Note: the PDK is modified. The flow below ran on ASAP7 with modified .lib files, in which the cells' delays, pin capacitances and power were randomly rescaled. The results are therefore not those of the original ASAP7. The other PDK files (.lef, .gds, wire RC) are unchanged.

$ cat config.mk
export PLATFORM = asap7
export DESIGN_NAME = vga_timing_gen
export DESIGN_NICKNAME = d
export VERILOG_FILES = /design/src/rtl/vga_pkg.sv /design/src/rtl/vga_sync_counter.sv /design/src/rtl/vga_timing_gen.sv
export SDC_FILE = /design/constraint.sdc
export NUM_CORES = 1
export LEC_CHECK = 0
export BUFFER_PORTS_ARGS = -buffer_cell BUFx4_ASAP7_75t_R
export CORE_MARGIN = 1
export CORE_UTILIZATION = 58
export CORNER = WC
export CTS_BUF_LIST = BUFx8_ASAP7_75t_R
export DETAILED_ROUTE_END_ITERATION = 8
export PLACE_DENSITY = 0.83
export SYNTH_ARGS = -nofsm -noshare
export SYNTH_HDL_FRONTEND = slang
export SYNTH_HIERARCHICAL = 1
export SYNTH_MINIMUM_KEEP_SIZE = 0
export SYNTH_SLANG_ARGS = --single-unit
export WC_NLDM_LIB_FILES = /design/modified/asap7sc7p5t_AO_RVT_SS_nldm_211120.lib /design/modified/asap7sc7p5t_INVBUF_RVT_SS_nldm_220122.lib /design/modified/asap7sc7p5t_OA_RVT_SS_nldm_211120.lib /design/modified/asap7sc7p5t_SIMPLE_RVT_SS_nldm_211120.lib /design/modified/asap7sc7p5t_SEQ_RVT_SS_nldm_220123.lib
$ cat constraint.sdc
# times in ps, capacitances in fF
create_clock -name vga_clk -period 655 [get_ports vga_clk]
set_input_delay 65.5 -clock vga_clk [delete_from_list [all_inputs] [get_ports vga_clk]]
set_output_delay 65.5 -clock vga_clk [all_outputs]
set_load 0.5 [all_outputs]
$ cat src/rtl/vga_pkg.sv
// vga_pkg: default 640x480@60 timing constants and the shared coordinate type
package vga_pkg;
  localparam int unsigned H_VISIBLE    = 640;
  localparam int unsigned H_FRONT      = 16;
  localparam int unsigned H_SYNC       = 96;
  localparam int unsigned H_BACK       = 48;
  localparam int unsigned V_VISIBLE    = 480;
  localparam int unsigned V_FRONT      = 10;
  localparam int unsigned V_SYNC       = 2;
  localparam int unsigned V_BACK       = 33;
  localparam logic        SYNC_ACTIVE  = 1'b0;
  localparam int unsigned H_TOTAL      = H_VISIBLE + H_FRONT + H_SYNC + H_BACK;
  localparam int unsigned V_TOTAL      = V_VISIBLE + V_FRONT + V_SYNC + V_BACK;
  localparam int unsigned H_SYNC_START = H_VISIBLE + H_FRONT;
  localparam int unsigned H_SYNC_END   = H_SYNC_START + H_SYNC;
  localparam int unsigned V_SYNC_START = V_VISIBLE + V_FRONT;
  localparam int unsigned V_SYNC_END   = V_SYNC_START + V_SYNC;
  localparam int unsigned COORD_RANGE  = 1024;
  typedef logic [9:0] vga_coord_t;
endpackage

$ cat src/rtl/vga_sync_counter.sv
// vga_sync_counter: wrapping raster counter with look-ahead visible/sync decode
module vga_sync_counter
  import vga_pkg::*;
#(
  parameter int unsigned TOTAL      = H_TOTAL,
  parameter int unsigned VISIBLE    = H_VISIBLE,
  parameter int unsigned SYNC_START = H_SYNC_START,
  parameter int unsigned SYNC_END   = H_SYNC_END
) (
  input  logic       clk,
  input  logic       rst_n,
  input  logic       adv,
  output vga_coord_t count,
  output logic       wrap,
  output vga_coord_t next_count,
  output logic       in_visible_next,
  output logic       in_sync_next
);
  localparam vga_coord_t LAST = vga_coord_t'(TOTAL - 1);
  vga_coord_t count_q, count_d;
  logic [31:0] nx;
  // next count: hold, step, or wrap to zero after the last position
  always_comb begin
    wrap    = adv && (count_q == LAST);
    count_d = adv ? (wrap ? '0 : count_q + vga_coord_t'(1)) : count_q;
  end
  // reset parks on the last position so the first advance lands on zero
  always_ff @(posedge clk or negedge rst_n)
    if (!rst_n) count_q <= LAST;
    else        count_q <= count_d;
  assign nx              = 32'(count_d);
  assign count           = count_q;
  assign next_count      = count_d;
  assign in_visible_next = nx < VISIBLE;
  assign in_sync_next    = (nx >= SYNC_START) && (nx < SYNC_END);
endmodule

$ cat src/rtl/vga_timing_gen.sv
// vga_timing_gen: free-running VGA raster counters with zero-skew registered flags
module vga_timing_gen
  import vga_pkg::vga_coord_t;
#(
  parameter int unsigned H_VISIBLE   = vga_pkg::H_VISIBLE,
  parameter int unsigned H_FRONT     = vga_pkg::H_FRONT,
  parameter int unsigned H_SYNC      = vga_pkg::H_SYNC,
  parameter int unsigned H_BACK      = vga_pkg::H_BACK,
  parameter int unsigned V_VISIBLE   = vga_pkg::V_VISIBLE,
  parameter int unsigned V_FRONT     = vga_pkg::V_FRONT,
  parameter int unsigned V_SYNC      = vga_pkg::V_SYNC,
  parameter int unsigned V_BACK      = vga_pkg::V_BACK,
  parameter logic        SYNC_ACTIVE = vga_pkg::SYNC_ACTIVE
) (
  input  logic       vga_clk,
  input  logic       reset_n,
  output logic [9:0] DrawX,
  output logic [9:0] DrawY,
  output logic       blank,
  output logic       hs,
  output logic       vs,
  output logic       frame_tick
);
  localparam int unsigned H_TOTAL = H_VISIBLE + H_FRONT + H_SYNC + H_BACK;
  localparam int unsigned V_TOTAL = V_VISIBLE + V_FRONT + V_SYNC + V_BACK;
  localparam int unsigned H_SS    = H_VISIBLE + H_FRONT;
  localparam int unsigned V_SS    = V_VISIBLE + V_FRONT;
  if (H_TOTAL > vga_pkg::COORD_RANGE || V_TOTAL > vga_pkg::COORD_RANGE) begin : g_size_check
    $error("vga_timing_gen: H_TOTAL/V_TOTAL must fit in 10 bits");
  end
  vga_coord_t h_count, h_next, v_count, v_next;
  logic h_wrap, h_vis, h_sync, v_vis, v_sync, frame_wrap_unused;
  logic blank_q, blank_d, hs_q, hs_d, vs_q, vs_d, frame_tick_q, frame_tick_d;
  vga_sync_counter #(
    .TOTAL(H_TOTAL), .VISIBLE(H_VISIBLE), .SYNC_START(H_SS), .SYNC_END(H_SS + H_SYNC)
  ) u_h (
    .clk(vga_clk), .rst_n(reset_n), .adv(1'b1), .count(h_count), .wrap(h_wrap),
    .next_count(h_next), .in_visible_next(h_vis), .in_sync_next(h_sync)
  );
  vga_sync_counter #(
    .TOTAL(V_TOTAL), .VISIBLE(V_VISIBLE), .SYNC_START(V_SS), .SYNC_END(V_SS + V_SYNC)
  ) u_v (
    .clk(vga_clk), .rst_n(reset_n), .adv(h_wrap), .count(v_count), .wrap(frame_wrap_unused),
    .next_count(v_next), .in_visible_next(v_vis), .in_sync_next(v_sync)
  );
  // flags decoded from next counter values so they line up with DrawX/DrawY
  always_comb begin
    blank_d      = h_vis && v_vis;
    hs_d         = h_sync ? SYNC_ACTIVE : ~SYNC_ACTIVE;
    vs_d         = v_sync ? SYNC_ACTIVE : ~SYNC_ACTIVE;
    frame_tick_d = (h_next == '0) && (v_next == vga_coord_t'(V_VISIBLE));
  end
  // reset values match the flags of the last pixel of a frame
  always_ff @(posedge vga_clk or negedge reset_n)
    if (!reset_n) begin
      blank_q      <= 1'b0;
      hs_q         <= ~SYNC_ACTIVE;
      vs_q         <= ~SYNC_ACTIVE;
      frame_tick_q <= 1'b0;
    end else begin
      blank_q      <= blank_d;
      hs_q         <= hs_d;
      vs_q         <= vs_d;
      frame_tick_q <= frame_tick_d;
    end
  assign DrawX      = h_count;
  assign DrawY      = v_count;
  assign blank      = blank_q;
  assign hs         = hs_q;
  assign vs         = vs_q;
  assign frame_tick = frame_tick_q;
endmodule

$ cat asap7_excerpts/config.mk
# Excerpt of asap7/config.mk
# The design's config.mk overrides what is set with ?=.
export DONT_USE_CELLS          = *x1p*_ASAP7* *xp*_ASAP7*
export DONT_USE_CELLS          += SDF* ICG*
export IO_PLACER_H             ?= M4
export IO_PLACER_V             ?= M5
export MIN_ROUTING_LAYER       ?= M2
export MIN_CLK_ROUTING_LAYER   ?= M4
export MAX_ROUTING_LAYER       ?= M7
$ cat asap7_excerpts/tech.lef
# Excerpt of asap7/lef/asap7_tech_1x_201209.lef
LAYER M2
  TYPE ROUTING ;
  DIRECTION HORIZONTAL ;
  WIDTH 0.018 ;
  PITCH 0.045 0.036 ;
END M2
LAYER M3
  TYPE ROUTING ;
  DIRECTION VERTICAL ;
  PITCH 0.036 ;
  WIDTH 0.018 ;
END M3
LAYER M4
  TYPE ROUTING ;
  DIRECTION HORIZONTAL ;
  PITCH 0.048 ;
  WIDTH 0.024 ;
END M4
LAYER M5
  TYPE ROUTING ;
  DIRECTION VERTICAL ;
  PITCH 0.048 ;
  WIDTH 0.024 ;
END M5
LAYER M6
  TYPE ROUTING ;
  DIRECTION HORIZONTAL ;
  PITCH 0.064 ;
  WIDTH 0.032 ;
END M6
LAYER M7
  TYPE ROUTING ;
  DIRECTION VERTICAL ;
  PITCH 0.064 ;
  WIDTH 0.032 ;
  TYPE ROUTING ;
  DIRECTION VERTICAL ;
END M7
# Excerpt of asap7/lef/asap7sc7p5t_28_R_1x_220121a.lef
SITE asap7sc7p5t
  CLASS CORE ;
  SIZE 0.054 BY 0.270 ;
END asap7sc7p5t
$ cat asap7_excerpts/setRC.tcl
# Excerpt of asap7/setRC.tcl
# kohm/um and fF/um, for estimates until the routed wires are extracted.
set_layer_rc -layer M2 -resistance 4.62311E-02 -capacitance 1.84542E-01
set_layer_rc -layer M3 -resistance 3.63251E-02 -capacitance 1.53955E-01
set_layer_rc -layer M4 -resistance 2.03083E-02 -capacitance 1.89434E-01
set_layer_rc -layer M5 -resistance 1.93005E-02 -capacitance 1.71593E-01
set_layer_rc -layer M6 -resistance 1.18619E-02 -capacitance 1.76146E-01
set_layer_rc -layer M7 -resistance 1.25311E-02 -capacitance 1.47030E-01
set_wire_rc -signal -resistance 3.23151E-02 -capacitance 1.73323E-01
set_wire_rc -clock -resistance 5.13971E-02 -capacitance 1.44549E-01
$ cat asap7_excerpts/modified/cells.lib
/* modified .lib: these are not the original PDK's values */
/* Excerpt of the modified library that the flow read. Cells: for some kinds of gate, the type with
   the most instances after synthesis of run 1. It also covers part of the worst setup path after
   synthesis of run 1. Some of that path's arcs have their delay table, with only the index points
   near the path's slews and loads. The other tables are samples, cut to their first index points.
   Units and nominal conditions, the same in each file, are given once. Other cells, attributes and
   tables are omitted. */
/* /design/modified/asap7sc7p5t_AO_RVT_SS_nldm_211120.lib (modified) */
library (asap7sc7p5t_AO_RVT_SS_nldm_211120) {
  delay_model : table_lookup;
  capacitive_load_unit (1,ff);
  leakage_power_unit : "1pW";
  time_unit : "1ps";
  voltage_unit : "1V";
  nom_voltage : 0.63;
  lu_table_template (delay_template_7x7_x1) {
    variable_1 : input_net_transition;
    variable_2 : total_output_net_capacitance;
  }
  cell (AO21x1_ASAP7_75t_R) {
    area : 0.08748;
    leakage_power () {
      value : 733.962;
    }
    pin (Y) {
      direction : output;
      function : "(A1 * A2) + (B)";
      timing () {
        related_pin : "A1";
        timing_sense : positive_unate;
        timing_type : combinational;
        cell_rise (delay_template_7x7_x1) {
          index_1 ("5, 10");
          index_2 ("0.72, 1.44");
          values ( \
            "23.0586, 27.9653", \
            "24.2386, 29.1482" \
          );
        }
      }
    }
    pin (A1) {
      direction : input;
      capacitance : 0.442475;
    }
    pin (A2) {
      direction : input;
      capacitance : 0.454297;
    }
    pin (B) {
      direction : input;
      capacitance : 0.455061;
    }
  }
}
/* /design/modified/asap7sc7p5t_INVBUF_RVT_SS_nldm_220122.lib (modified) */
library (asap7sc7p5t_INVBUF_RVT_SS_nldm_211120) {
  lu_table_template (delay_template_7x7_x1) {
    variable_1 : input_net_transition;
    variable_2 : total_output_net_capacitance;
  }
  power_lut_template (power_template_7x7_x1) {
    variable_1 : input_transition_time;
    variable_2 : total_output_net_capacitance;
  }
  cell (BUFx2_ASAP7_75t_R) {
    area : 0.0729;
    leakage_power () {
      value : 886.373;
    }
    pin (Y) {
      direction : output;
      function : "A";
    }
    pin (A) {
      direction : input;
      capacitance : 0.39507;
    }
  }
  cell (BUFx3_ASAP7_75t_R) {
    area : 0.08748;
    pin (Y) {
      direction : output;
      function : "A";
      timing () {
        related_pin : "A";
        timing_sense : positive_unate;
        timing_type : combinational;
        cell_fall (delay_template_7x7_x1) {
          index_1 ("10, 20");
          index_2 ("1.44, 2.88, 5.76");
          values ( \
            "15.3306, 17.2947, 20.5661", \
            "17.4501, 19.4163, 22.6956" \
          );
        }
      }
    }
    pin (A) {
      direction : input;
      capacitance : 0.458411;
    }
  }
  cell (INVx1_ASAP7_75t_R) {
    area : 0.04374;
    leakage_power () {
      value : 424.295;
    }
    pin (Y) {
      direction : output;
      function : "!A";
      timing () {
        related_pin : "A";
        timing_sense : negative_unate;
        timing_type : combinational;
        cell_fall (delay_template_7x7_x1) {
          index_1 ("40, 80, 160");
          index_2 ("0.72, 1.44, 2.88");
          values ( \
            "17.2444, 22.5922, 30.6472", \
            "23.2556, 30.9647, 42.2667", \
            "31.47, 42.115, 57.6887" \
          );
        }
      }
      internal_power () {
        related_pin : "A";
        rise_power (power_template_7x7_x1) {
          index_1 ("5, 10");
          index_2 ("0.72, 1.44, 2.88");
          values ( \
            "0.166828, 0.169404, 0.171235", \
            "0.162059, 0.16573, 0.167888" \
          );
        }
      }
    }
    pin (A) {
      direction : input;
      capacitance : 0.538252;
    }
  }
}
/* /design/modified/asap7sc7p5t_OA_RVT_SS_nldm_211120.lib (modified) */
library (asap7sc7p5t_OA_RVT_SS_nldm_211120) {
  lu_table_template (delay_template_7x7_x1) {
    variable_1 : input_net_transition;
    variable_2 : total_output_net_capacitance;
  }
  cell (OAI21x1_ASAP7_75t_R) {
    area : 0.11664;
    leakage_power () {
      value : 1603.74;
    }
    pin (Y) {
      direction : output;
      function : "(!A1 * !A2) + (!B)";
      timing () {
        related_pin : "A1";
        timing_sense : negative_unate;
        timing_type : combinational;
        cell_fall (delay_template_7x7_x1) {
          index_1 ("20, 40");
          index_2 ("0.72, 1.44");
          values ( \
            "9.36956, 11.6483", \
            "11.6604, 14.3581" \
          );
        }
      }
    }
    pin (A1) {
      direction : input;
      capacitance : 0.740333;
    }
    pin (A2) {
      direction : input;
      capacitance : 0.629544;
    }
    pin (B) {
      direction : input;
      capacitance : 0.840643;
    }
  }
}
/* /design/modified/asap7sc7p5t_SIMPLE_RVT_SS_nldm_211120.lib (modified) */
library (asap7sc7p5t_SIMPLE_RVT_SS_nldm_211120) {
  lu_table_template (delay_template_7x7_x1) {
    variable_1 : input_net_transition;
    variable_2 : total_output_net_capacitance;
  }
  power_lut_template (power_template_7x7_x1) {
    variable_1 : input_transition_time;
    variable_2 : total_output_net_capacitance;
  }
  cell (AND2x2_ASAP7_75t_R) {
    area : 0.08748;
    leakage_power () {
      value : 1580.92;
    }
    pin (Y) {
      direction : output;
      function : "(A * B)";
    }
    pin (A) {
      direction : input;
      capacitance : 0.434071;
    }
    pin (B) {
      direction : input;
      capacitance : 0.475676;
    }
  }
  cell (AND5x1_ASAP7_75t_R) {
    area : 0.11664;
    pin (Y) {
      direction : output;
      function : "(A * B * C * D * E)";
      timing () {
        related_pin : "C";
        timing_sense : positive_unate;
        timing_type : combinational;
        cell_rise (delay_template_7x7_x1) {
          index_1 ("10, 20, 40, 80");
          index_2 ("5.76, 11.52");
          values ( \
            "57.1336, 80.926", \
            "58.5041, 82.3", \
            "60.974, 84.7671", \
            "65.6139, 89.4083" \
          );
        }
      }
    }
    pin (A) {
      direction : input;
      capacitance : 0.466593;
    }
    pin (B) {
      direction : input;
      capacitance : 0.420093;
    }
    pin (C) {
      direction : input;
      capacitance : 0.418809;
    }
    pin (D) {
      direction : input;
      capacitance : 0.41853;
    }
    pin (E) {
      direction : input;
      capacitance : 0.455409;
    }
  }
  cell (NAND2x1_ASAP7_75t_R) {
    area : 0.08748;
    leakage_power () {
      value : 611.94;
    }
    pin (Y) {
      direction : output;
      function : "(!A) + (!B)";
      timing () {
        related_pin : "A";
        timing_sense : negative_unate;
        timing_type : combinational;
        cell_rise (delay_template_7x7_x1) {
          index_1 ("5, 10");
          index_2 ("0.72, 1.44, 2.88");
          values ( \
            "13.1337, 17.2982, 25.4518", \
            "14.5763, 18.7766, 26.964" \
          );
        }
      }
    }
    pin (A) {
      direction : input;
      capacitance : 0.934148;
    }
    pin (B) {
      direction : input;
      capacitance : 0.933688;
    }
  }
  cell (NOR2x1_ASAP7_75t_R) {
    area : 0.08748;
    leakage_power () {
      value : 1054.97;
    }
    pin (Y) {
      direction : output;
      function : "(!A * !B)";
    }
    pin (A) {
      direction : input;
      capacitance : 0.808576;
    }
    pin (B) {
      direction : input;
      capacitance : 0.821862;
    }
  }
  cell (NOR3x1_ASAP7_75t_R) {
    area : 0.16038;
    pin (Y) {
      direction : output;
      function : "(!A * !B * !C)";
      timing () {
        related_pin : "B";
        timing_sense : negative_unate;
        timing_type : combinational;
        cell_rise (delay_template_7x7_x1) {
          index_1 ("10, 20, 40");
          index_2 ("0.72, 1.44, 2.88");
          values ( \
            "16.9073, 21.2802, 29.9262", \
            "19.3268, 23.7005, 32.3975", \
            "22.7525, 27.8471, 36.893" \
          );
        }
      }
    }
    pin (A) {
      direction : input;
      capacitance : 1.06352;
    }
    pin (B) {
      direction : input;
      capacitance : 1.03092;
    }
    pin (C) {
      direction : input;
      capacitance : 0.992122;
    }
  }
  cell (OR3x1_ASAP7_75t_R) {
    area : 0.08748;
    leakage_power () {
      value : 600.87;
    }
    pin (Y) {
      direction : output;
      function : "(A) + (B) + (C)";
      timing () {
        related_pin : "C";
        timing_sense : positive_unate;
        timing_type : combinational;
        cell_fall (delay_template_7x7_x1) {
          index_1 ("10, 20, 40");
          index_2 ("0.72, 1.44");
          values ( \
            "43.3975, 48.8164", \
            "45.364, 50.7746", \
            "48.9623, 54.3664" \
          );
        }
      }
    }
    pin (A) {
      direction : input;
      capacitance : 0.455819;
    }
    pin (B) {
      direction : input;
      capacitance : 0.424049;
    }
    pin (C) {
      direction : input;
      capacitance : 0.424482;
    }
  }
  cell (TIEHIx1_ASAP7_75t_R) {
    area : 0.04374;
    leakage_power () {
      value : 0.993098;
    }
    pin (H) {
      direction : output;
      function : "1";
    }
  }
  cell (XNOR2x2_ASAP7_75t_R) {
    area : 0.16038;
    leakage_power () {
      value : 1443.18;
    }
    pin (Y) {
      direction : output;
      function : "(A * B) + (!A * !B)";
      timing () {
        related_pin : "A";
        timing_sense : positive_unate;
        timing_type : combinational;
        when : "B";
        cell_rise (delay_template_7x7_x1) {
          index_1 ("5, 10");
          index_2 ("1.44, 2.88, 5.76");
          values ( \
            "23.8472, 28.2482, 35.8523", \
            "24.8368, 29.2394, 36.8443" \
          );
        }
      }
      internal_power () {
        related_pin : "B";
        when : "!A";
        rise_power (power_template_7x7_x1) {
          index_1 ("5, 10");
          index_2 ("1.44, 2.88");
          values ( \
            "0.413701, 0.419603", \
            "0.409915, 0.415693" \
          );
        }
      }
    }
    pin (A) {
      direction : input;
      capacitance : 0.631534;
    }
    pin (B) {
      direction : input;
      capacitance : 0.601154;
    }
  }
}
/* /design/modified/asap7sc7p5t_SEQ_RVT_SS_nldm_220123.lib (modified) */
library (asap7sc7p5t_SEQ_RVT_SS_nldm_220123) {
  lu_table_template (delay_template_7x7) {
    variable_1 : input_net_transition;
    variable_2 : total_output_net_capacitance;
  }
  power_lut_template (passive_power_template_7x1) {
    variable_1 : input_transition_time;
  }
  cell (DFFASRHQNx1_ASAP7_75t_R) {
    area : 0.37908;
    leakage_power () {
      value : 3363.69;
    }
    pin (QN) {
      direction : output;
      function : "IQN";
      timing () {
        related_pin : "CLK";
        timing_sense : non_unate;
        timing_type : rising_edge;
        cell_fall (delay_template_7x7) {
          index_1 ("5, 10");
          index_2 ("0.72, 1.44, 2.88");
          values ( \
            "47.4037, 52.9221, 61.2975", \
            "48.4847, 54.0154, 62.3925" \
          );
        }
      }
    }
    pin (CLK) {
      direction : input;
      capacitance : 0.403603;
      internal_power () {
        when : "(!D * !RESETN * !SETN * !QN)";
        rise_power (passive_power_template_7x1) {
          index_1 ("5, 10, 20");
          values ( \
            "0.362978, 0.36029, 0.356032" \
          );
        }
      }
    }
    pin (D) {
      direction : input;
      capacitance : 0.490864;
    }
    pin (RESETN) {
      direction : input;
      capacitance : 0.654743;
    }
    pin (SETN) {
      direction : input;
      capacitance : 0.954561;
    }
    ff (IQN,IQNN) {
      clear : "!SETN";
      clocked_on : "CLK";
      next_state : "!D";
      preset : "!RESETN";
    }
  }
}
(results with the modified .lib)
### After elaboration in Yosys (flattened, before gate mapping)

Cells that the tools add are included.
W data, S select, Z words.

* add/sub/neg operators: 2
* muxes and demuxes: 5
* equality and inequality tests: 3
* order comparisons: 6
* reduce and logical (&&, ||, !) cells: 6

Operators with widths (number)
* $mux W10: 3
* $add A10 B1 Y10 const B: 2
* $eq A10 B10 Y1 const B: 2
* $lt A10 B10 Y1 const B: 2
* $lt A10 B9 Y1 const B: 2
* $eq A10 B9 Y1 const B: 1
* $ge A10 B10 Y1 const B: 1
* $ge A10 B9 Y1 const B: 1
* $logic_not A10 Y1: 1
* $logic_and A1 B1 Y1: 5
* $mux W1: 2

* word-level logic and storage cells: 28
* input bits: 2
* output and inout port bits: 24
* flip-flop bits (word level): 24

### Depth between registers and ports, before layout

Gate-level depths: netlist of run 1.

* depth in word-level cells: 7
* gate-level depth with buffers: 13
* depth with buffers taken out: 11

### By module

Netlist of run 1, hierarchy kept.

By module, submodules not included
* vga_sync_counter at u_v: cells an instance 68, area each 8.821 um^2, times used 1, sequential area each 3.791 um^2
* vga_sync_counter at u_h: cells an instance 60, area each 8.529 um^2, times used 1, sequential area each 3.791 um^2
* vga_timing_gen: cells an instance 21, area each 2.770 um^2, times used 1, sequential area each 1.516 um^2

### Worst setup path before layout of run 1

Ideal clock, no wire load.

* kind: register to register
* start: reg u_h.count_q[2] (netlist: u_h/count[2])
* end: reg frame_tick_q (netlist: frame_tick)
* path slack: 115.6 ps
* path buffers: 2
* period minus slack after synthesis: 539.4 ps
* arrival: 519.2 ps
* setup time: 20.2 ps
* cell stages (with the launch flop): 14
* required time: 634.8 ps
* path through: DFFASRHQNx1 -> OR3x1 -> OR4x1 -> BUFx3 -> OR4x2 -> INVx1 -> INVx1 -> OR4x1 -> BUFx3 -> NOR3x1 -> OAI21x1 -> OR4x1 -> NOR3x1 -> AND5x1

* longest elaborated chain between the ends: 6
* elaborated cells on any way between the ends: 9
* those cells by class: 1 x add/sub; 2 x eq/ne; 3 x mux; 3 x reduce/logical

Ends and longest elaborated chain
* from (decl): line vga_sync_counter.sv:20 `vga_coord_t count_q, count_d;`
* from (signal assigned): line vga_sync_counter.sv:30 `else count_q <= count_d;`
* $eq A10 B10 Y1 *: line vga_sync_counter.sv:24 `wrap = adv && (count_q == LAST);`
* via h_wrap: line vga_timing_gen.sv:32 `logic h_wrap, h_vis, h_sync, v_vis, v_sync, frame_wrap_unused;`
* $logic_and A1 B1 Y1: line vga_sync_counter.sv:24
* $mux W10: line vga_sync_counter.sv:25 `count_d = adv ? (wrap ? '0 : count_q + vga_coord_t'(1)) : count_q;`
* $mux W10 *: line vga_sync_counter.sv:25
* via v_next[9]: line vga_timing_gen.sv:31 `vga_coord_t h_count, h_next, v_count, v_next;`
* $eq A10 B9 Y1 *: line vga_timing_gen.sv:51 `frame_tick_d = (h_next == '0) && (v_next == vga_coord_t'(V_VISIBLE));`
* $logic_and A1 B1 Y1 *: line vga_timing_gen.sv:51
* via frame_tick_d: line vga_timing_gen.sv:33 `logic blank_q, blank_d, hs_q, hs_d, vs_q, vs_d, frame_tick_q, frame_tick_d;`
* to (signal assigned): line vga_timing_gen.sv:64 `frame_tick_q <= frame_tick_d;`
* to (decl): line vga_timing_gen.sv:33

The timed path passes the listed nets; every way through them passes the cells marked *.

### Worst setup path after layout of run 1

Ends and elaborated chain as after synthesis.

### Use of the excerpt's cells after synthesis of run 1

Cells by type
* INVx1: number 33, total area 1.443 um^2
* DFFASRHQNx1: number 24, total area 9.098 um^2
* AND2x2: number 10, total area 0.875 um^2
* XNOR2x2: number 9, total area 1.443 um^2
* OR3x1: number 8, total area 0.700 um^2
* NAND2x1: number 6, total area 0.525 um^2
* AO21x1: number 5, total area 0.437 um^2
* BUFx2: number 5, total area 0.364 um^2
* NOR2x1: number 4, total area 0.350 um^2
* NOR3x1: number 3, total area 0.481 um^2
* OAI21x1: number 3, total area 0.350 um^2
* BUFx3: number 3, total area 0.262 um^2
* TIEHIx1: number 3, total area 0.131 um^2
* AND5x1: number 2, total area 0.233 um^2
* types not in the excerpt (13): number 31, total area 3.426 um^2
* total: number 149, total area 20.120 um^2

### Worst setup path after synthesis of run 1, arc by arc

Ideal clock, no wire load.

* kind: register to register
* clock arrival at the launching flip-flop: 0.0 ps

Arcs
* DFFASRHQNx1: pins CLK to QN, transitions rise to fall, input transition 0.0 ps, fanout 3, load capacitance 1.40 fF, arc delay 51.5 ps, output arrival 51.5 ps
* OR3x1: pins C to Y, transitions fall to fall, input transition 26.1 ps, fanout 1, load capacitance 0.44 fF, arc delay 44.3 ps, output arrival 95.8 ps
* OR4x1: pins D to Y, transitions fall to fall, input transition 15.7 ps, fanout 1, load capacitance 0.46 fF, arc delay 55.5 ps, output arrival 151.3 ps
* BUFx3: pins A to Y, transitions fall to fall, input transition 19.2 ps, fanout 8, load capacitance 4.15 fF, arc delay 20.7 ps, output arrival 172.0 ps
* OR4x2: pins D to Y, transitions fall to fall, input transition 12.4 ps, fanout 4, load capacitance 1.98 fF, arc delay 73.3 ps, output arrival 245.4 ps
* INVx1: pins A to Y, transitions fall to rise, input transition 30.3 ps, fanout 5, load capacitance 2.62 fF, arc delay 30.2 ps, output arrival 275.6 ps
* INVx1: pins A to Y, transitions rise to fall, input transition 42.1 ps, fanout 4, load capacitance 1.82 fF, arc delay 25.2 ps, output arrival 300.8 ps
* OR4x1: pins A to Y, transitions fall to fall, input transition 26.9 ps, fanout 1, load capacitance 0.46 fF, arc delay 50.7 ps, output arrival 351.5 ps
* BUFx3: pins A to Y, transitions fall to fall, input transition 19.3 ps, fanout 8, load capacitance 4.68 fF, arc delay 21.3 ps, output arrival 372.8 ps
* NOR3x1: pins B to Y, transitions fall to rise, input transition 13.4 ps, fanout 2, load capacitance 1.56 fF, arc delay 22.8 ps, output arrival 395.7 ps
* OAI21x1: pins A1 to Y, transitions rise to fall, input transition 32.0 ps, fanout 2, load capacitance 0.91 fF, arc delay 11.4 ps, output arrival 407.1 ps
* OR4x1: pins B to Y, transitions fall to fall, input transition 12.1 ps, fanout 1, load capacitance 0.99 fF, arc delay 56.1 ps, output arrival 463.2 ps
* NOR3x1: pins C to Y, transitions fall to rise, input transition 24.8 ps, fanout 1, load capacitance 0.42 fF, arc delay 19.3 ps, output arrival 482.4 ps
* AND5x1: pins C to Y, transitions rise to rise, input transition 20.4 ps, fanout 1, load capacitance 0.49 fF, arc delay 36.8 ps, output arrival 519.2 ps

* arrival: 519.2 ps
* required time: 634.8 ps
* path slack: 115.6 ps

(results with the modified .lib)
==> results.txt, run 1 <==
----------------------------------------------------
[Outcome]
  Status ... completed

[Pwr]
  Total power of the final layout ... 0.175 mW
  Leakage power ... 142 nW
  Pwr Density ... 7050 nW/µm²
  Cell internal power dissipation ... 0.136 mW
  Fraction of power spent switching nets ... 22.3%
  Proportion of power drawn by combinational gates ... 36.4%
  Clock group share of total power ... 15.7%
  Worst-case vdd ir drop ... 5.47 mV
  Share of total power in sequential cells ... 47.9%
  Net Switching ... 0.0389 mW

[Place]
  Placed cell count ... 231
  Routability congestion estimate ... 0.512
  HPWL after detailed placement ... 272 µm
  Worst slack, placed ... 58.4 ps
  Port Buffer Count ... 25

[Die]
  Chip Height ... 7.88 µm
  Die Area ... 62.1 µm²
  Number of cell rows ... 21
  Initial Utilization ... 60.7%
  Die Span X ... 7.88 µm
  Ports placed on the boundary ... 26
  Placeable core area ... 33.1 µm²

[Setup path]
  Reg-to-reg endpoint ... frame_tick
  CP max-delay cell ... OR4x1_ASAP7_75t_R
  Reg-to-Reg Start ... u_h/count[2]
  Max stage delay on crit path ... 85 ps
  Kind of capture point of the worst setup path ... flop
  Arrival time at the worst endpoint ... 619 ps
  Chain of cells forming the critical path ... OR3x1 > OR4x1 > OR4x2 > INVx1 > INVx1 > OR4x1 > NOR3x1 > OAI21x1 > OR4x1 > NOR3x1 > AND5x1
  Critical-path maximum fanout ... 8
  Worst Path Class, Setup ... reg2reg
  Most Frequent Cell on Critical Path ... OR4x1_ASAP7_75t_R
  Worst reg-to-reg setup slack ... 53 ps
  Sort of element at the start of the critical path ... flop
  Data required time at the worst endpoint ... 671 ps
  Beginning of the critical path ... u_h/count[2]
  Reg2Reg Depth ... 11
  Critical Path Sink ... frame_tick

[Clock tree]
  Post-CTS Setup Bufs ... 0
  Number of hold buffers added after CTS ... 0
  CTS buffer count ... 3
  Clock transition time at the flip-flop clock pins of the worst setup and hold paths ... 14 ps
  Buffer levels on the longest clock path ... 2
  Skew-Pair Late Insertion Delay ... 36 ps
  Resize count post-CTS ... 0
  CTS HTree Levels ... 1
  Clock sinks ... 24
  CTS tree ... done
  Clock Tree Root ... BUFx8_ASAP7_75t_R

[Finish]
  Post-layout instance count excluding filler cells ... 234
  Share of cells above drive strength 1 ... 30.2%
  Total Nets Final ... 196
  Diode count ... 0
  Area added between synthesis and finish ... 23.5%

[Global route]
  Total gr overflow ... 0
  Global-route wire length before repair ... 595 µm
  Number of global-route vias before repair ... 1400
  Total routing usage reported by global routing ... 7.50%
  Pin count of the biggest net entering global routing ... 25

[Synth]
  Avg Synthesized Cell Area ... 0.136 µm²
  Synthesized area ... 20.1 µm²
  Cells after Synth ... 148
  Number of warnings issued by yosys ... 34

[Route]
  DR vias/cell ... 5.85
  Drt wl/cell ... 1.47 µm
  Post-route ant nets ... 0
  DR iter-0 viols ... 24
  Number of detailed-route iterations in the first pass ... 3
  Final Routed Wirelength ... 343 µm
  DRC ... 0
  Via count ... 1370

[Timing]
  Setup Total Neg Slack ... 0 ps
  Worst slew pin tran ... 82.4 ps
  RSZ-0062 raised after global routing ... no
  F_max ... 1660 MHz
  Normalized max-slew margin ... 74.2%
  Final setup violating endpoints ... 0
  Final critical-path setup slack ... 52.8 ps
  Final worst-path cycle share ... 91.9%
  Hold Violations, Final ... 0
  Slew Viols, Final ... 0
  Tmin final ... 602 ps
  Max Clock Skew ... 1.53 ps

[Job]
  Max-cap violations ... 0

[Min path]
  Tightest Hold Check Type ... in2async

----------------------------------------------------
[metrics by stage]
step	hold WS, ps	cell area (µm²)	utilization (%)
final	43.3	24.8	75.0
after global routing	44.2	24.8	75.0
after CTS	43.9	24.8	75.0
after detailed placement	66.7	24.3	73.4
after global placement	65.5	24.3	73.4
after floorplan	40.2	21.1	-
[critical path: cells and delay by family, from the launching register on]
kind | cells | cell delay [ps]
compound gates | 1 | 13
flops | 1 | 57
simple gates | 8 | 447
buf+inv | 2 | 64
[final cells by class]
class	instances	area, µm²
Sequential cell	24	9.10
Tie cell	27	1.18
Timing Repair Buffer	25	2.55
Fill cell	181	8.27
Tap cell	42	1.22
Clock buffer	3	0.525
Inverter	33	1.47
Multi-Input combinational cell	80	8.75
[power by group through the flow]
stage,combinational [mW],clock (mW),sequential (mW)
after floorplan,0.0445,0,0.0804
after global placement,0.0636,0,0.0840
after detailed placement,0.0639,0,0.0844
after CTS,0.0642,0.0274,0.0836
after global routing,0.0667,0.0282,0.0847
final,0.0637,0.0274,0.0838
[sequential cells by signal, indices dropped and copies added, names as in the netlist]
signal      count
frame_tick      1
u_h/count      10
u_v/count      10
vs              1
blank           1
hs              1
[placed cells by master (no fill, tap or decap), types with 4 or more instances in the layout]
cell type,count
NAND2x1_ASAP7_75t_R,6
TIEHIx1_ASAP7_75t_R,27
AND2x2_ASAP7_75t_R,10
XNOR2x2_ASAP7_75t_R,9
INVx1_ASAP7_75t_R,32
BUFx4_ASAP7_75t_R,25
OR4x1_ASAP7_75t_R,7
AND3x1_ASAP7_75t_R,5
OR4x2_ASAP7_75t_R,4
AO21x1_ASAP7_75t_R,5
DFFASRHQNx1_ASAP7_75t_R,24
NOR2x1_ASAP7_75t_R,4
OR3x1_ASAP7_75t_R,8
[worst min-delay path by stage]
stage	to	slack (ps)	cells past startpoint
after floorplan	hs	40	0
after global placement	u_v/count[4]	66	2
after detailed placement	u_v/count[4]	67	2
after CTS	u_h/count[6]	44	1
after global routing	u_v/count[7]	44	1
final	u_h/count[1]	43	1
[layer usage]
| layer | global-route usage, % | vias to the layer above | wire, µm |
|---|---|---|---|
| M6 | 0 | 0 | 0 |
| M3 | 16.9 | 72 | 182 |
| M7 | 0 | - | 0 |
| M4 | 2.29 | 20 | 27 |
| M5 | 1.95 | 0 | 13 |
| M2 | 15.4 | 742 | 119 |
| M1 | - | 536 | - |
Note: power is estimated with default switching activity, not from simulation.
==> run 2, diff against run 1 <==
Settings changed: CORE_UTILIZATION 58 to 62, PLACE_DENSITY 0.83 to 0.88.
Clock period 655 ps to 740 ps, I/O delays scaled along.
(results with the modified .lib)
==> results.txt, run 2 (same netlist as run 1, synthesis figures left out) <==
----------------------------------------------------
[Outcome]
  Status ... completed (unchanged)

[Place]
  Port Buffer Count ... 25 (unchanged)
  Routability congestion estimate ... 0.526 (was 0.512)
  HPWL after detailed placement ... 287 µm (was 272 µm)

[Finish]
  Total Nets Final ... 196 (unchanged)
  Most common cell after layout, fill and taps aside ... INVx1_ASAP7_75t_R (unchanged)
  Area added between synthesis and finish ... 24.1% (was 23.5%)
  Share of cells above drive strength 1 ... 30.6% (was 30.2%)
  Number of inserted filler cells in the final layout ... 137 (was 181)
  Diode count ... 0 (unchanged)
  Commonest cells after routing, fill and taps aside ... INVx1_ASAP7_75t_R, TIEHIx1_ASAP7_75t_R, BUFx4_ASAP7_75t_R (unchanged)
  Final core utilization ... 82.2% (was 75.0%)

[Global route]
  Number of global-route vias before repair ... 1318 (was 1400)
  Total gr overflow ... 0 (unchanged)
  Total routing usage reported by global routing ... 7.77% (was 7.50%)
  Pin count of the biggest net entering global routing ... 25 (unchanged)
  Global-route wire length before repair ... 593 µm (was 595 µm)

[Route]
  Total length of routed M4 wires ... 39 µm (was 27 µm)
  Drt wl/cell ... 1.52 µm (was 1.47 µm)
  DR iter-0 viols ... 32 (was 24)
  DRC ... 0 (unchanged)
  Number of detailed-route iterations in the first pass ... 2 (was 3)
  M3 wire len ... 190 µm (was 182 µm)
  Via count ... 1409 (was 1370)
  Post-route ant nets ... 0 (unchanged)
  Final Routed Wirelength ... 353 µm (was 343 µm)
  Total routed wire length on the M2 layer ... 116 µm (was 119 µm)
  DR vias/cell ... 6.05 (was 5.85)

[Timing]
  Hold Violations, Final ... 0 (unchanged)
  Normalized max-slew margin ... 73.2% (was 74.2%)
  Max Clock Skew ... 1.74 ps (was 1.53 ps)
  Worst slew pin tran ... 85.8 ps (was 82.4 ps)
  RSZ-0062 raised after global routing ... no (unchanged)
  Tmin final ... 604 ps (was 602 ps)
  Final setup violating endpoints ... 0 (unchanged)
  F_max ... 1660 MHz (about the same)
  Setup Total Neg Slack ... 0 ps (unchanged)
  Final worst-path cycle share ... 81.6% (was 91.9%)
  Slew Viols, Final ... 0 (unchanged)

[Clock tree]
  Clock transition time at the flip-flop clock pins of the worst setup and hold paths ... 14 ps (about the same)
  CTS HTree Levels ... 1 (unchanged)
  Number of hold buffers added after CTS ... 0 (unchanged)
  CTS tree ... done (unchanged)
  Buffer levels on the longest clock path ... 2 (unchanged)
  Resize count post-CTS ... 0 (unchanged)
  Post-CTS Setup Bufs ... 0 (unchanged)
  Clock Tree Root ... BUFx8_ASAP7_75t_R (unchanged)
  Skew-Pair Late Insertion Delay ... 36 ps (about the same)
  CTS buffer count ... 3 (unchanged)
  Clock sinks ... 24 (unchanged)

[Setup path]
  Most Frequent Cell on Critical Path ... OR4x1_ASAP7_75t_R (unchanged)
  Number of buffer and inverter stages on the critical path ... 2 (unchanged)
  Arrival time at the worst endpoint ... 621 ps (was 619 ps)
  Data required time at the worst endpoint ... 757 ps (was 671 ps)
  Logic depth of the worst setup path including buffers ... 11 (unchanged)
  Critical-path maximum fanout ... 8 (unchanged)
  Reg-to-Reg Start ... u_h/count[2] (unchanged)
  Chain of cells forming the critical path ... OR3x1 > OR4x1 > OR4x2 > INVx1 > INVx1 > OR4x1 > NOR3x1 > OAI21x1 > OR4x1 > NOR3x1 > AND5x1 (unchanged)
  Worst Path Class, Setup ... reg2reg (unchanged)
  Max stage delay on crit path ... 86 ps (was 85 ps)
  Worst reg-to-reg setup slack ... 136 ps (was 53 ps)
  Reg2Reg Depth ... 11 (unchanged)
  CP max-delay cell ... OR4x1_ASAP7_75t_R (unchanged)
  Kind of capture point of the worst setup path ... flop (unchanged)
  Reg-to-reg endpoint ... frame_tick (unchanged)
  Sort of element at the start of the critical path ... flop (unchanged)
  Kind of cell adding the most delay to the critical path ... simple AND/OR/NAND/NOR gates (unchanged)

[Pwr]
  Leakage power ... 144 nW (was 142 nW)
  Worst-case vdd ir drop ... 4.72 mV (was 5.47 mV)
  Pwr Density ... 6460 nW/µm² (was 7050 nW/µm²)

[Die]
  Die Area ... 59.1 µm² (was 62.1 µm²)
  Ports placed on the boundary ... 26 (unchanged)
  Placeable core area ... 30.3 µm² (was 33.1 µm²)
  Initial Utilization ... 66.2% (was 60.7%)
  Chip Height ... 7.69 µm (was 7.88 µm)
  Die Span X ... 7.69 µm (was 7.88 µm)
  Number of cell rows ... 20 (was 21)

[Job]
  Max-cap violations ... 0 (unchanged)

[Min path]
  Tightest Hold Check Type ... in2async (unchanged)

----------------------------------------------------
==> run 2: cell types whose count changed in the layout (fill, tap and decap cells not counted) <==
| cell | previous run | this run |
|---|---|---|
| BUFx8_ASAP7_75t_R | 3 | 4 |
==> run 2: how the worst max path moves through the flow <==
stage / from / end / slack (ps)
finish: u_h/count[2] / frame_tick / 136
global route: u_h/count[2] / frame_tick / 117
CTS: u_h/count[2] / frame_tick / 141
detailed placement: u_h/count[2] / frame_tick / 142
global placement: u_h/count[2] / frame_tick / 157
floorplan: u_h/count[2] / frame_tick / 201
==> run 2: cell type report <==
| type | count | area [µm²] | area share (%) |
|---|---|---|---|
| clock buffers | 4 | 0.700 | 2.81 |
| inverters | 33 | 1.47 | 5.91 |
| multi-input cells | 80 | 8.75 | 35.1 |
| flip-flops and latches | 24 | 9.10 | 36.5 |
| well taps | 40 | 1.17 | 4.68 |
| tie cells | 27 | 1.18 | 4.74 |
| repair buffers | 25 | 2.55 | 10.2 |
==> run 2: power by group <==
part | leakage [nW] | total [mW] | switching, mW | internal, mW
clock network | 6.20 | 0.0298 | 0.00844 | 0.0213
logic | 87.7 | 0.0569 | 0.0180 | 0.0388
registers | 49.9 | 0.0743 | 0.00895 | 0.0653
total | 144 | 0.161 | 0.0354 | 0.125
==> run 2: routing by layer <==
| layer | track usage [%] | share of wire, % | vias up |
|---|---|---|---|
| M5 | 1.88 | 2.0 | 0 |
| M3 | 17.0 | 54 | 98 |
| M2 | 16.0 | 33 | 762 |
| M1 | - | - | 537 |
| M7 | 0 | 0 | - |
| M6 | 0 | 0 | 0 |
| M4 | 2.69 | 11 | 12 |
==> run 2: metrics by stage <==
stage	std cells	hold slack [ps]	area (µm²)	total power [mW]	worst slack [ps]
2_1_floorplan	172	48.7	21.1	0.111	201
3_3_place_gp	229	64.4	24.2	0.131	157
3_5_place_dp	229	64.7	24.2	0.132	142
4_1_cts	233	51.9	24.9	0.161	141
5_1_grt	233	51.6	24.9	0.165	117
6_report	233	48.6	24.9	0.161	136
